==> src/rtl/demux38_reg.sv <==
// Registered 1:3 demux: words steered by Sinal into three single-entry buffers, visible the cycle after acceptance.
// Pronto drops only when the addressed buffer is full and not draining; invalid codes are always accepted and counted.
module demux38_reg #(
  parameter int LARGURA    = 8,
  parameter int LARG_ERROS = 8
) (
  input  logic                  Clock,
  input  logic                  Reset,
  input  logic [LARGURA-1:0]    Dado,
  input  logic [1:0]            Sinal,
  input  logic                  Valido,
  output logic                  Pronto,
  output logic [LARGURA-1:0]    Saida0,
  output logic [LARGURA-1:0]    Saida1,
  output logic [LARGURA-1:0]    Saida2,
  output logic                  Valido0,
  output logic                  Valido1,
  output logic                  Valido2,
  input  logic                  Pronto0,
  input  logic                  Pronto1,
  input  logic                  Pronto2,
  output logic [LARG_ERROS-1:0] Erros
);

  logic [LARGURA-1:0]    saida_q [3];
  logic [LARGURA-1:0]    saida_d [3];
  logic [2:0]            valido_q, valido_d;
  logic [LARG_ERROS-1:0] erros_q, erros_d;

  logic [2:0] cons_rdy;
  logic [2:0] sai;
  logic [2:0] carga;
  logic       aceita;
  logic       pronto_rdy;

  assign cons_rdy = {Pronto2, Pronto1, Pronto0};

  always_comb begin
    pronto_rdy = 1'b1;
    case (Sinal)
      2'b00:   pronto_rdy = ~valido_q[0] | cons_rdy[0];
      2'b01:   pronto_rdy = ~valido_q[1] | cons_rdy[1];
      2'b10:   pronto_rdy = ~valido_q[2] | cons_rdy[2];
      default: pronto_rdy = 1'b1;
    endcase
  end

  assign aceita = Valido & pronto_rdy;

  always_comb begin
    erros_d = erros_q;
    for (int k = 0; k < 3; k++) begin
      sai[k]     = valido_q[k] & cons_rdy[k];
      carga[k]   = aceita & (Sinal == 2'(k));
      // A load in the same cycle as a drain keeps the buffer full (no bubble).
      saida_d[k]  = carga[k] ? Dado : saida_q[k];
      valido_d[k] = carga[k] | (valido_q[k] & ~sai[k]);
    end
    if (aceita && (Sinal == 2'b11) && (erros_q != {LARG_ERROS{1'b1}}))
      erros_d = erros_q + 1'b1;
  end

  always_ff @(posedge Clock) begin
    if (Reset) begin
      for (int k = 0; k < 3; k++) saida_q[k] <= '0;
      valido_q <= '0;
      erros_q  <= '0;
    end else begin
      for (int k = 0; k < 3; k++) saida_q[k] <= saida_d[k];
      valido_q <= valido_d;
      erros_q  <= erros_d;
    end
  end

  assign Pronto  = pronto_rdy;
  assign Saida0  = saida_q[0];
  assign Saida1  = saida_q[1];
  assign Saida2  = saida_q[2];
  assign Valido0 = valido_q[0];
  assign Valido1 = valido_q[1];
  assign Valido2 = valido_q[2];
  assign Erros   = erros_q;

endmodule

==> config.mk <==
export PLATFORM = ihp-sg13g2
export DESIGN_NAME = demux38_reg
export DESIGN_NICKNAME = d
export VERILOG_FILES = /design/src/rtl/demux38_reg.sv
export SDC_FILE = /design/constraint.sdc
export NUM_CORES = 1
export LEC_CHECK = 0
export BUFFER_PORTS_ARGS = -buffer_cell sg13g2_buf_2
export CORE_MARGIN = 20
export CORE_UTILIZATION = 56
export CTS_CLUSTER_SIZE = 6
export DETAILED_ROUTE_END_ITERATION = 10
export GPL_TIMING_DRIVEN = 0
export PLACE_DENSITY = 0.95
export SETUP_SLACK_MARGIN = 0.02
export SLEW_MARGIN = 40
export SYNTH_ARGS = -nofsm -noshare
export SYNTH_HDL_FRONTEND = slang
export SYNTH_SLANG_ARGS = --single-unit
==> constraint.sdc <==
create_clock -name Clock -period 1.5 [get_ports Clock]
set_clock_uncertainty 0.15 [all_clocks]
set_input_delay 0.3 -clock Clock [delete_from_list [all_inputs] [get_ports Clock]]
set_output_delay 0.3 -clock Clock [all_outputs]
set_load 0.05 [all_outputs]
==> impl_metrics.yaml, run 1 <==
sta:
  rsz0062_at_grt: "false"
  slew_headroom: 0.867
  min_period_ns: 1.39
  final_hold_viol_count: 0
  fin_hold_ws_ns: 0.112
  fin_tns_setup_ns: 0
  final.period_utilization: 0.930
  fmax_mhz: 717
  finalWorstSetupSlack_ns: 0.106
  worst_pin_slew_ns: 0.334
  drv_fanout: 0
  setup_viol: 0
  slew_violations: 0
worst_setup_path:
  path_class: "in2reg"
  crit_path_start: "Sinal[1]"
  r2r_cells: 6
  cp.required_ns: 1.45
  cp.depth: 7
  cpLargestDelayFamily: "buffers and inverters"
  cp-start-kind: "input port"
  arrival_ns: 1.34
  worst_path_largest_cell_delay_ns: 0.34
  reg2reg_slack_ns: 0.14
  endpoint: "saida_q[0][3]"
  worstSetupEndpointType: "flop"
  r2r-end: "saida_q[0][14]"
  critPathBufInv: 4
  path_max_fanout: 8
  cpMaxStageDelayCell: "nor4_2"
  path_cells: "buf_8, buf_1, nor4_2, buf_8, buf_1, nand2_1, a21oi_1"
  regToRegStartpoint: "valido_q[1]"
cts:
  postCtsHoldBufs: 0
  cts_buffers: 9
  cts.htree.levels: 3
  cts_tree: "built"
  cts.sinks: 35
  clock_latency_ns: 0.22
  clk_pin_slew_ns: 0.04
  cts_buffer_depth: 2
  cts_root_buf: "buf_4"
  cts_setup_buffers: 0
synth:
  syn-cell-area_um2: 2940
  ys_ff_latch: 35
  avgSynthCellArea_um2: 17.4
  synth_cell_types: 22
  yosys_warnings: 2
  synthCells: 169
  synth_top_area_frac: 0.583
  yosys.area.top_type: "dfrbpq_1"
  synthFlopType: "dfrbpq_1"
  seq_area_frac_synth: 0.583
  ys_top_cells_by_area: "dfrbpq_1, a21oi_1, nand2_1"
layout:
  antennaDiodeCount: 0
  utilization: 0.783
  areaGrowthSynthToFinish_pct: 30.4
  drive_above_1_share: 0.246
  nets: 285
  register_area_um2: 1710
  final_common_cell: "buf_2"
  multi_input_area_um2: 1080
  fillers: 211
  final_cell_mix: "buf_2, dfrbpq_1, tiehi, nand2_1, a21oi_1"
global_routing:
  use_metal2: 0.199
  use_metal3: 0.0984
  grt_use_metal4: 0
  overflow: 0
  grt_pass1_wl_um: 9440
  grt_pass1_vias: 1476
  antenna_found_initial: 0
  grt_use_total: 0.0710
  grt.busiest_layer: "Metal2"
  grt_max_degree: 9
pwr:
  p_comb_frac: 0.083
  vdd_ir_drop_max_mv: 4.52
  power_density_nw_per_um2: 498
  power_switching_mw: 0.333
  total_power_mw: 1.91
  switching_share: 0.175
  p_int_mw: 1.57
  clkPwrFrac: 0.236
  leakage_nw: 89.1
  seq_power_share: 0.681
routing:
  dr.pass1.iters: 4
  dr_total_vias: 1435
  first_iter_violations: 95
  ant_nets: 0
  vias_per_cell: 5.28
  drc: 0
  finalWirelength_um: 6140
  post_drt_wl_per_cell_um: 22.6
place:
  port_buffers: 48
  place_congestion: 0.488
  dp_hpwl_um: 4980
  place_ws_ns: -0.134
die:
  dieWidth_um: 112
  initial_utilization: 0.600
  core_area_um2: 4900
  well_tap_count: 0
  io_pins: 52
  design.die.area_um2: 12600
  num_rows: 18
  die_h_um: 112
job:
  maxCapViolations: 0
hold_path:
  holdCritStartpoint: "Dado[7]"
  min_path_type: "in2reg"
status:
  run_status: "finished clean"
## cells by family after synthesis
logic type	share of synthesized area
DFF	0.583
buffers and inverters	0.0475
muxes	0.00679
other	0.00247
AOI/OAI and AO/OA	0.108
and+or+nand+nor	0.252
## registers in the layout, indices dropped and copies added, names as in the netlist
name,cells
saida_q,24
Erros,8
valido_q,3
## cells in the mapped netlist, types with 3 or more instances
| master | instances |
|---|---|
| nand4_1 | 3 |
| nor2_1 | 7 |
| inv_1 | 3 |
| and3_1 | 3 |
| buf_8 | 3 |
| nand2_1 | 33 |
| dfrbpq_1 | 35 |
| nand2b_1 | 17 |
| nor3_1 | 4 |
| o21ai_1 | 4 |
| buf_1 | 6 |
| nand3_1 | 5 |
| a21oi_1 | 31 |
| nor2b_1 | 7 |
## metrics by stage
| stage | instances | area [um2] |
|---|---|---|
| finish | 272 | 3830 |
| global route | 272 | 3830 |
| CTS | 272 | 3830 |
| detailed placement | 258 | 3670 |
| global placement | 251 | 3620 |
| floorplan | 203 | 3190 |
## repair_timing
item | CTS | global route
endpoints found under the setup margin | 0 | 2
resized for setup | 0 | 1
endpoints found under the hold margin | 0 | 0
## layout make-up
cell class	instances	share of cell area
multi-input combinational	120	0.282
tie	35	0.0663
inverter	3	0.00426
clock buffer	9	0.0341
sequential	35	0.447
clock inverter	5	0.00710
timing repair buffer	55	0.127
buffer	10	0.0322
## how the worst min path moves through the flow
stage,to,slack [ns],cells past startpoint
finish,saida_q[0][7],0.11,3
global route,saida_q[0][17],0.10,3
CTS,saida_q[0][9],0.10,3
detailed placement,saida_q[0][17],0.14,2
global placement,saida_q[0][23],0.14,2
floorplan,saida_q[0][0],0.26,2
## layer usage
metal,wire length [um],vias to the layer above,part of all wire
Metal1,-,760,-
Metal2,3540,645,0.58
Metal3,2490,30,0.41
Metal4,114,0,0.019
Metal5,0,-,0
## tightest hold or removal path: stages
cell and delay, ns:
buf_2 0.07, nand2_1 0.03, a21oi_1 0.05
## power by group through the flow
stage	registers, mW	clock network, mW	logic, mW
floorplan	1.35	0	0.0637
global placement	1.31	0	0.150
detailed placement	1.31	0	0.158
CTS	1.30	0.454	0.158
global route	1.30	0.490	0.173
finish	1.30	0.450	0.159
Power figures use the tool's default switching activity.
==> run 2, diff against run 1 <==
--- a/config.mk
+++ b/config.mk
@@ -10,7 +10,6 @@
 export CORE_UTILIZATION = 56
 export CTS_CLUSTER_SIZE = 6
 export DETAILED_ROUTE_END_ITERATION = 10
-export GPL_TIMING_DRIVEN = 0
 export PLACE_DENSITY = 0.95
 export SETUP_SLACK_MARGIN = 0.02
 export SLEW_MARGIN = 40
==> run 2 against run 1 <==
  * Cell area fell by 1.7%
  * Setup slack improved by 0.011 ns
  * Critical endpoint is now Pronto
  * Non-clock buffer count fell by 3
  * Highest routed layer unchanged
  * Global-route usage unchanged
  * Critical path depth decreased by 3
  * First-iteration DRC count rose by 1.1%
  * Worst hold slack got worse by 0.0018 ns
  * Register-to-register slack better by 0.18 ns
  * Sequential share of layout area increased by 0.78 points
  * Utilization down 1.3 points
  * Sequential power about the same
  * Largest cell class unchanged
==> impl_metrics.yaml, run 2 (synthesis gave the netlist of run 1 again) <==
worst_setup_path:
  r2r_cells: 5
  crit_path_start: "valido_q[1]"
  cp-start-kind: "flop"
  regToRegStartpoint: "valido_q[1]"
  reg2reg_slack_ns: 0.32
  cpMaxStageDelayCell: "dfrbpq_1"
  path_max_fanout: 3
  arrival_ns: 0.93
  critPathBufInv: 1
  worstSetupEndpointType: "output pin"
  cpLargestDelayFamily: "flip-flops"
  r2r-end: "saida_q[0][9]"
  worst_path_largest_cell_delay_ns: 0.18
  path_cells: "nor2b_1, mux2_2, o21ai_1, buf_2"
  path_class: "reg2out"
  cp.required_ns: 1.05
place:
  port_buffers: 51
  place_congestion: 0.490
  dpl_cell_area_um2: 3610
  placedCellCount: 255
  dp_hpwl_um: 4880
hold_path:
  holdCritStartpoint: "Reset"
  whs_endpoint: "saida_q[0][23]"
  min_path_type: "in2reg"
  min_path_cells: 2
layout:
  nets: 282
  regMostFlops: "saida_q"
  areaGrowthSynthToFinish_pct: 28.2
  antennaDiodeCount: 0
  fin_cells: 269
  fillers: 232
  final_cell_mix: "buf_2, dfrbpq_1, tiehi, nand2_1, a21oi_1"
  fin_area_um2: 3770
  drive_above_1_share: 0.249
  largest_reg_flops: 24
  final_common_cell: "buf_2"
routing:
  drc: 0
  first_iter_violations: 96
  post_drt_wl_per_cell_um: 22.7
  finalWirelength_um: 6120
  ant_nets: 0
  dr_wl_metal4_um: 285
  metal2_length_um: 3370
  wl_metal3_um: 2460
  dr_total_vias: 1431
  vias_per_cell: 5.32
  dr.pass1.iters: 4
sta:
  fin_tns_setup_ns: 0
  rsz0062_at_grt: "false"
  worst_pin_slew_ns: 0.249
  slew_headroom: 0.901
  setup_viol: 0
  drv_fanout: 0
  slew_violations: 0
  fin_hold_ws_ns: 0.110
  final.period_utilization: 0.922
  final_hold_viol_count: 0
  min_period_ns: 1.38
  fmax_mhz: 723
die:
  design.die.area_um2: 12600
  well_tap_count: 0
  die_h_um: 112
  initial_utilization: 0.600
  core_area_um2: 4900
  dieWidth_um: 112
  io_pins: 52
  num_rows: 18
cts:
  cts_tree: "built"
  clock_latency_ns: 0.22
  cts_buffers: 9
  clk_pin_slew_ns: 0.04
  postCtsHoldBufs: 0
  cts.sinks: 35
  cts.htree.levels: 3
  cts_root_buf: "buf_4"
  cts_buffer_depth: 2
status:
  run_status: "finished clean"
global_routing:
  grt_use_total: 0.0710
  grt_max_degree: 9
  use_metal3: 0.0946
  antenna_found_initial: 0
  grt.busiest_layer: "Metal2"
  grt_pass1_vias: 1420
  grt_pass1_wl_um: 9410
  grt_use_metal4: 0
  use_metal2: 0.204
  overflow: 0
job:
  maxCapViolations: 0
pwr:
  leakage_nw: 89.1
  vdd_ir_drop_max_mv: 10.1
  power_density_nw_per_um2: 505
  total_power_mw: 1.90
-- run 2: changes by cell type in the layout (fill, tap and decap cells not counted), sizes merged --
cell,change
buf,-3
-- run 2: final cells by class --
class	instances	area, um2	area share
clock buffer	9	131	0.0347
clock inverter	5	27.2	0.00722
sequential	35	1710	0.455
tie	35	254	0.0674
inverter	3	16.3	0.00433
multi-input combinational	120	1080	0.287
timing repair buffer	62	544	0.144
-- run 2: worst max-delay path by stage --
stage,to,slack (ns),cells past startpoint
detailed placement,saida_q[0][9],0.17,6
floorplan,Pronto,0.11,3
finish,Pronto,0.12,4
global placement,Pronto,0.21,4
CTS,Pronto,0.08,4
global route,Pronto,0.02,4
-- run 2: power breakdown --
group,switching (mW),total [mW],internal (mW)
Clock,0.222,0.452,0.230
Combinational,0.103,0.151,0.0481
Sequential,0.00848,1.30,1.29
Total,0.334,1.90,1.57
-- run 2: metrics by stage --
step,utilization,worst slack (ns)
final,0.769,0.117
after global routing,0.769,0.0214
after CTS,0.769,0.0845
after detailed placement,0.736,0.168
after global placement,0.736,0.213
after floorplan,-,0.105
-- run 2: what timing repair did --
action,4_1_cts,5_1_grt
resized for setup,0,1
setup endpoints to repair,0,1
setup buffers,0,0
-- run 2: routing by layer --
layer   up-vias  share of wire
Metal1      757              -
Metal5        -              0
Metal4        0          0.047
Metal3       38           0.40
Metal2      636           0.55
==> run 3, diff against run 2 <==
--- a/config.mk
+++ b/config.mk
@@ -6,11 +6,12 @@
 export NUM_CORES = 1
 export LEC_CHECK = 0
 export BUFFER_PORTS_ARGS = -buffer_cell sg13g2_buf_2
+export CORE_ASPECT_RATIO = 0.7
 export CORE_MARGIN = 20
-export CORE_UTILIZATION = 56
+export CORE_UTILIZATION = 47
 export CTS_CLUSTER_SIZE = 6
 export DETAILED_ROUTE_END_ITERATION = 10
-export PLACE_DENSITY = 0.95
+export PLACE_DENSITY = 0.86
 export SETUP_SLACK_MARGIN = 0.02
 export SLEW_MARGIN = 40
 export SYNTH_ARGS = -nofsm -noshare
==> constraint.sdc (replaced) <==
create_clock -name Clock -period 1.1 [get_ports Clock]
set_clock_uncertainty 0.15 [all_clocks]
set_input_delay 0.22 -clock Clock [delete_from_list [all_inputs] [get_ports Clock]]
set_output_delay 0.22 -clock Clock [all_outputs]
set_load 0.05 [all_outputs]
==> run 3 against run 2 <==
  * Utilization shrank 5.1 points
  * Wire length up 3.0%
  * Register-to-register slack worse by 0.33 ns
  * Via count grew 1.9%
  * Critical endpoint unchanged
  * Total power grew 38%
  * Clock power rose by 36%
  * The flow now finishes with violations (setup timing)
  * Worst hold slack worse by 0.072 ns
==> impl_metrics.yaml, run 3 (synthesis gave the netlist of run 1 again) <==
status:
  run_status: "finished, violations left"
  violations: "setup timing"
routing:
  post_drt_wl_per_cell_um: 21.9
  drc: 0
  dr.pass1.iters: 4
  vias_per_cell: 5.06
  ant_nets: 0
  dr_total_vias: 1458
  first_iter_violations: 116
  finalWirelength_um: 6300
sta:
  finalWorstSetupSlack_ns: -0.156
  fin_tns_setup_ns: -0.170
  slew_violations: 0
  final.period_utilization: 1.14
  slew_headroom: 0.925
  setup_viol: 3
  fmax_mhz: 796
  min_period_ns: 1.26
  worst_pin_slew_ns: 0.189
  drv_fanout: 0
  rsz0062_at_grt: "true"
  final_hold_viol_count: 0
pwr:
  leakage_nw: 124
  vdd_ir_drop_max_mv: 4.89
  power_density_nw_per_um2: 643
  total_power_mw: 2.63
layout:
  drive_above_1_share: 0.347
  regMostFlops: "saida_q"
  final_cell_mix: "buf_2, tiehi, dfrbpq_1, nand2_1, a21oi_1"
  areaGrowthSynthToFinish_pct: 39.0
  final_common_cell: "buf_2"
  fillers: 264
  largest_reg_flops: 24
  fin_cells: 288
  nets: 301
  antennaDiodeCount: 0
place:
  dp_hpwl_um: 5140
  port_buffers: 51
  place_congestion: 0.491
  placedCellCount: 269
cts:
  cts_buffer_depth: 2
  cts_buffers: 9
  clock_latency_ns: 0.22
  cts_root_buf: "buf_4"
  cts_tree: "built"
  cts.sinks: 35
  cts.htree.levels: 3
  clk_pin_slew_ns: 0.04
global_routing:
  grt_pass1_vias: 1477
  grt_max_degree: 9
  grt_pass1_wl_um: 9450
  grt_use_total: 0.0620
  overflow: 0
  antenna_found_initial: 0
worst_setup_path:
  cp.required_ns: 0.73
  path_class: "reg2out"
  path_cells: "nor2b_2, mux2_2, o21ai_1, buf_4"
  worstSetupEndpointType: "output pin"
  critPathBufInv: 1
  arrival_ns: 0.89
  cpLargestDelayFamily: "flip-flops"
  cp-start-kind: "flop"
  worst_path_largest_cell_delay_ns: 0.18
  path_max_fanout: 2
  cpMaxStageDelayCell: "dfrbpq_2"
die:
  well_tap_count: 0
  num_rows: 16
  dieWidth_um: 135
  io_pins: 52
  core_area_um2: 5690
  initial_utilization: 0.517
  design.die.area_um2: 14300
  die_h_um: 106
hold_path:
  min_path_type: "in2reg"
job:
  maxCapViolations: 0
==> run 3: changes by cell type in the layout (fill, tap and decap cells not counted), sizes merged <==
cell  previous run  this run
buf             71        90
==> run 3: cell type report <==
type                            count  area, um2  share of cell area
Sequential cell                    35       1730               0.423
Multi-Input combinational cell    120       1170               0.287
Timing Repair Buffer               81        758               0.186
Tie cell                           35        254              0.0622
Clock buffer                        9        131              0.0320
Clock inverter                      5       27.2             0.00666
Inverter                            3       16.3             0.00400
==> run 3: worst paths after layout <==
path | start | end | slack [ns] | cells past startpoint
setup / recovery | valido_q[1] | Pronto | -0.16 | 4
hold / removal | Dado[4] | saida_q[0][20] | 0.04 | 3
setup reg to reg | valido_q[0] | saida_q[0][4] | -0.01 | 6
hold reg to reg | Erros[2] | Erros[2] | 0.15 | 2
==> run 3: per-layer routing <==
metal | share of wire | vias up | routed length [um] | GRT usage
Metal1 | - | 795 | - | -
Metal2 | 0.54 | 639 | 3380 | 0.160
Metal3 | 0.45 | 24 | 2820 | 0.0966
Metal4 | 0.015 | 0 | 94 | 0
Metal5 | 0 | - | 0 | 0
==> run 3: metrics by stage <==
stage / utilization / setup slack (ns) / hold slack [ns] / cell area [um2]
finish: 0.718 / -0.156 / 0.0385 / 4090
global route: 0.718 / -0.203 / 0.0248 / 4090
CTS: 0.700 / -0.152 / 0.0236 / 3980
detailed placement: 0.665 / -0.0602 / 0.143 / 3780
global placement: 0.665 / -0.0303 / 0.133 / 3780
floorplan: - / -0.159 / 0.173 / 3230
==> run 3: power breakdown <==
part | switching [mW] | internal, mW
Clock | 0.303 | 0.313
Sequential | 0.0113 | 1.76
Combinational | 0.152 | 0.0856
Total | 0.466 | 2.16
==> run 3: tightest hold or removal path, stage by stage <==
cell     delay [ns]
buf_2          0.07
nand2_1        0.03
a21oi_1        0.05
==> run 3: repair_timing <==
action / 4_1_cts / 5_1_grt
pin swaps: 1 / 12
setup endpoints to repair: 1 / 26
setup buffers: 4 / 2
resized for setup: 2 / 17
hold buffers: 0 / 0
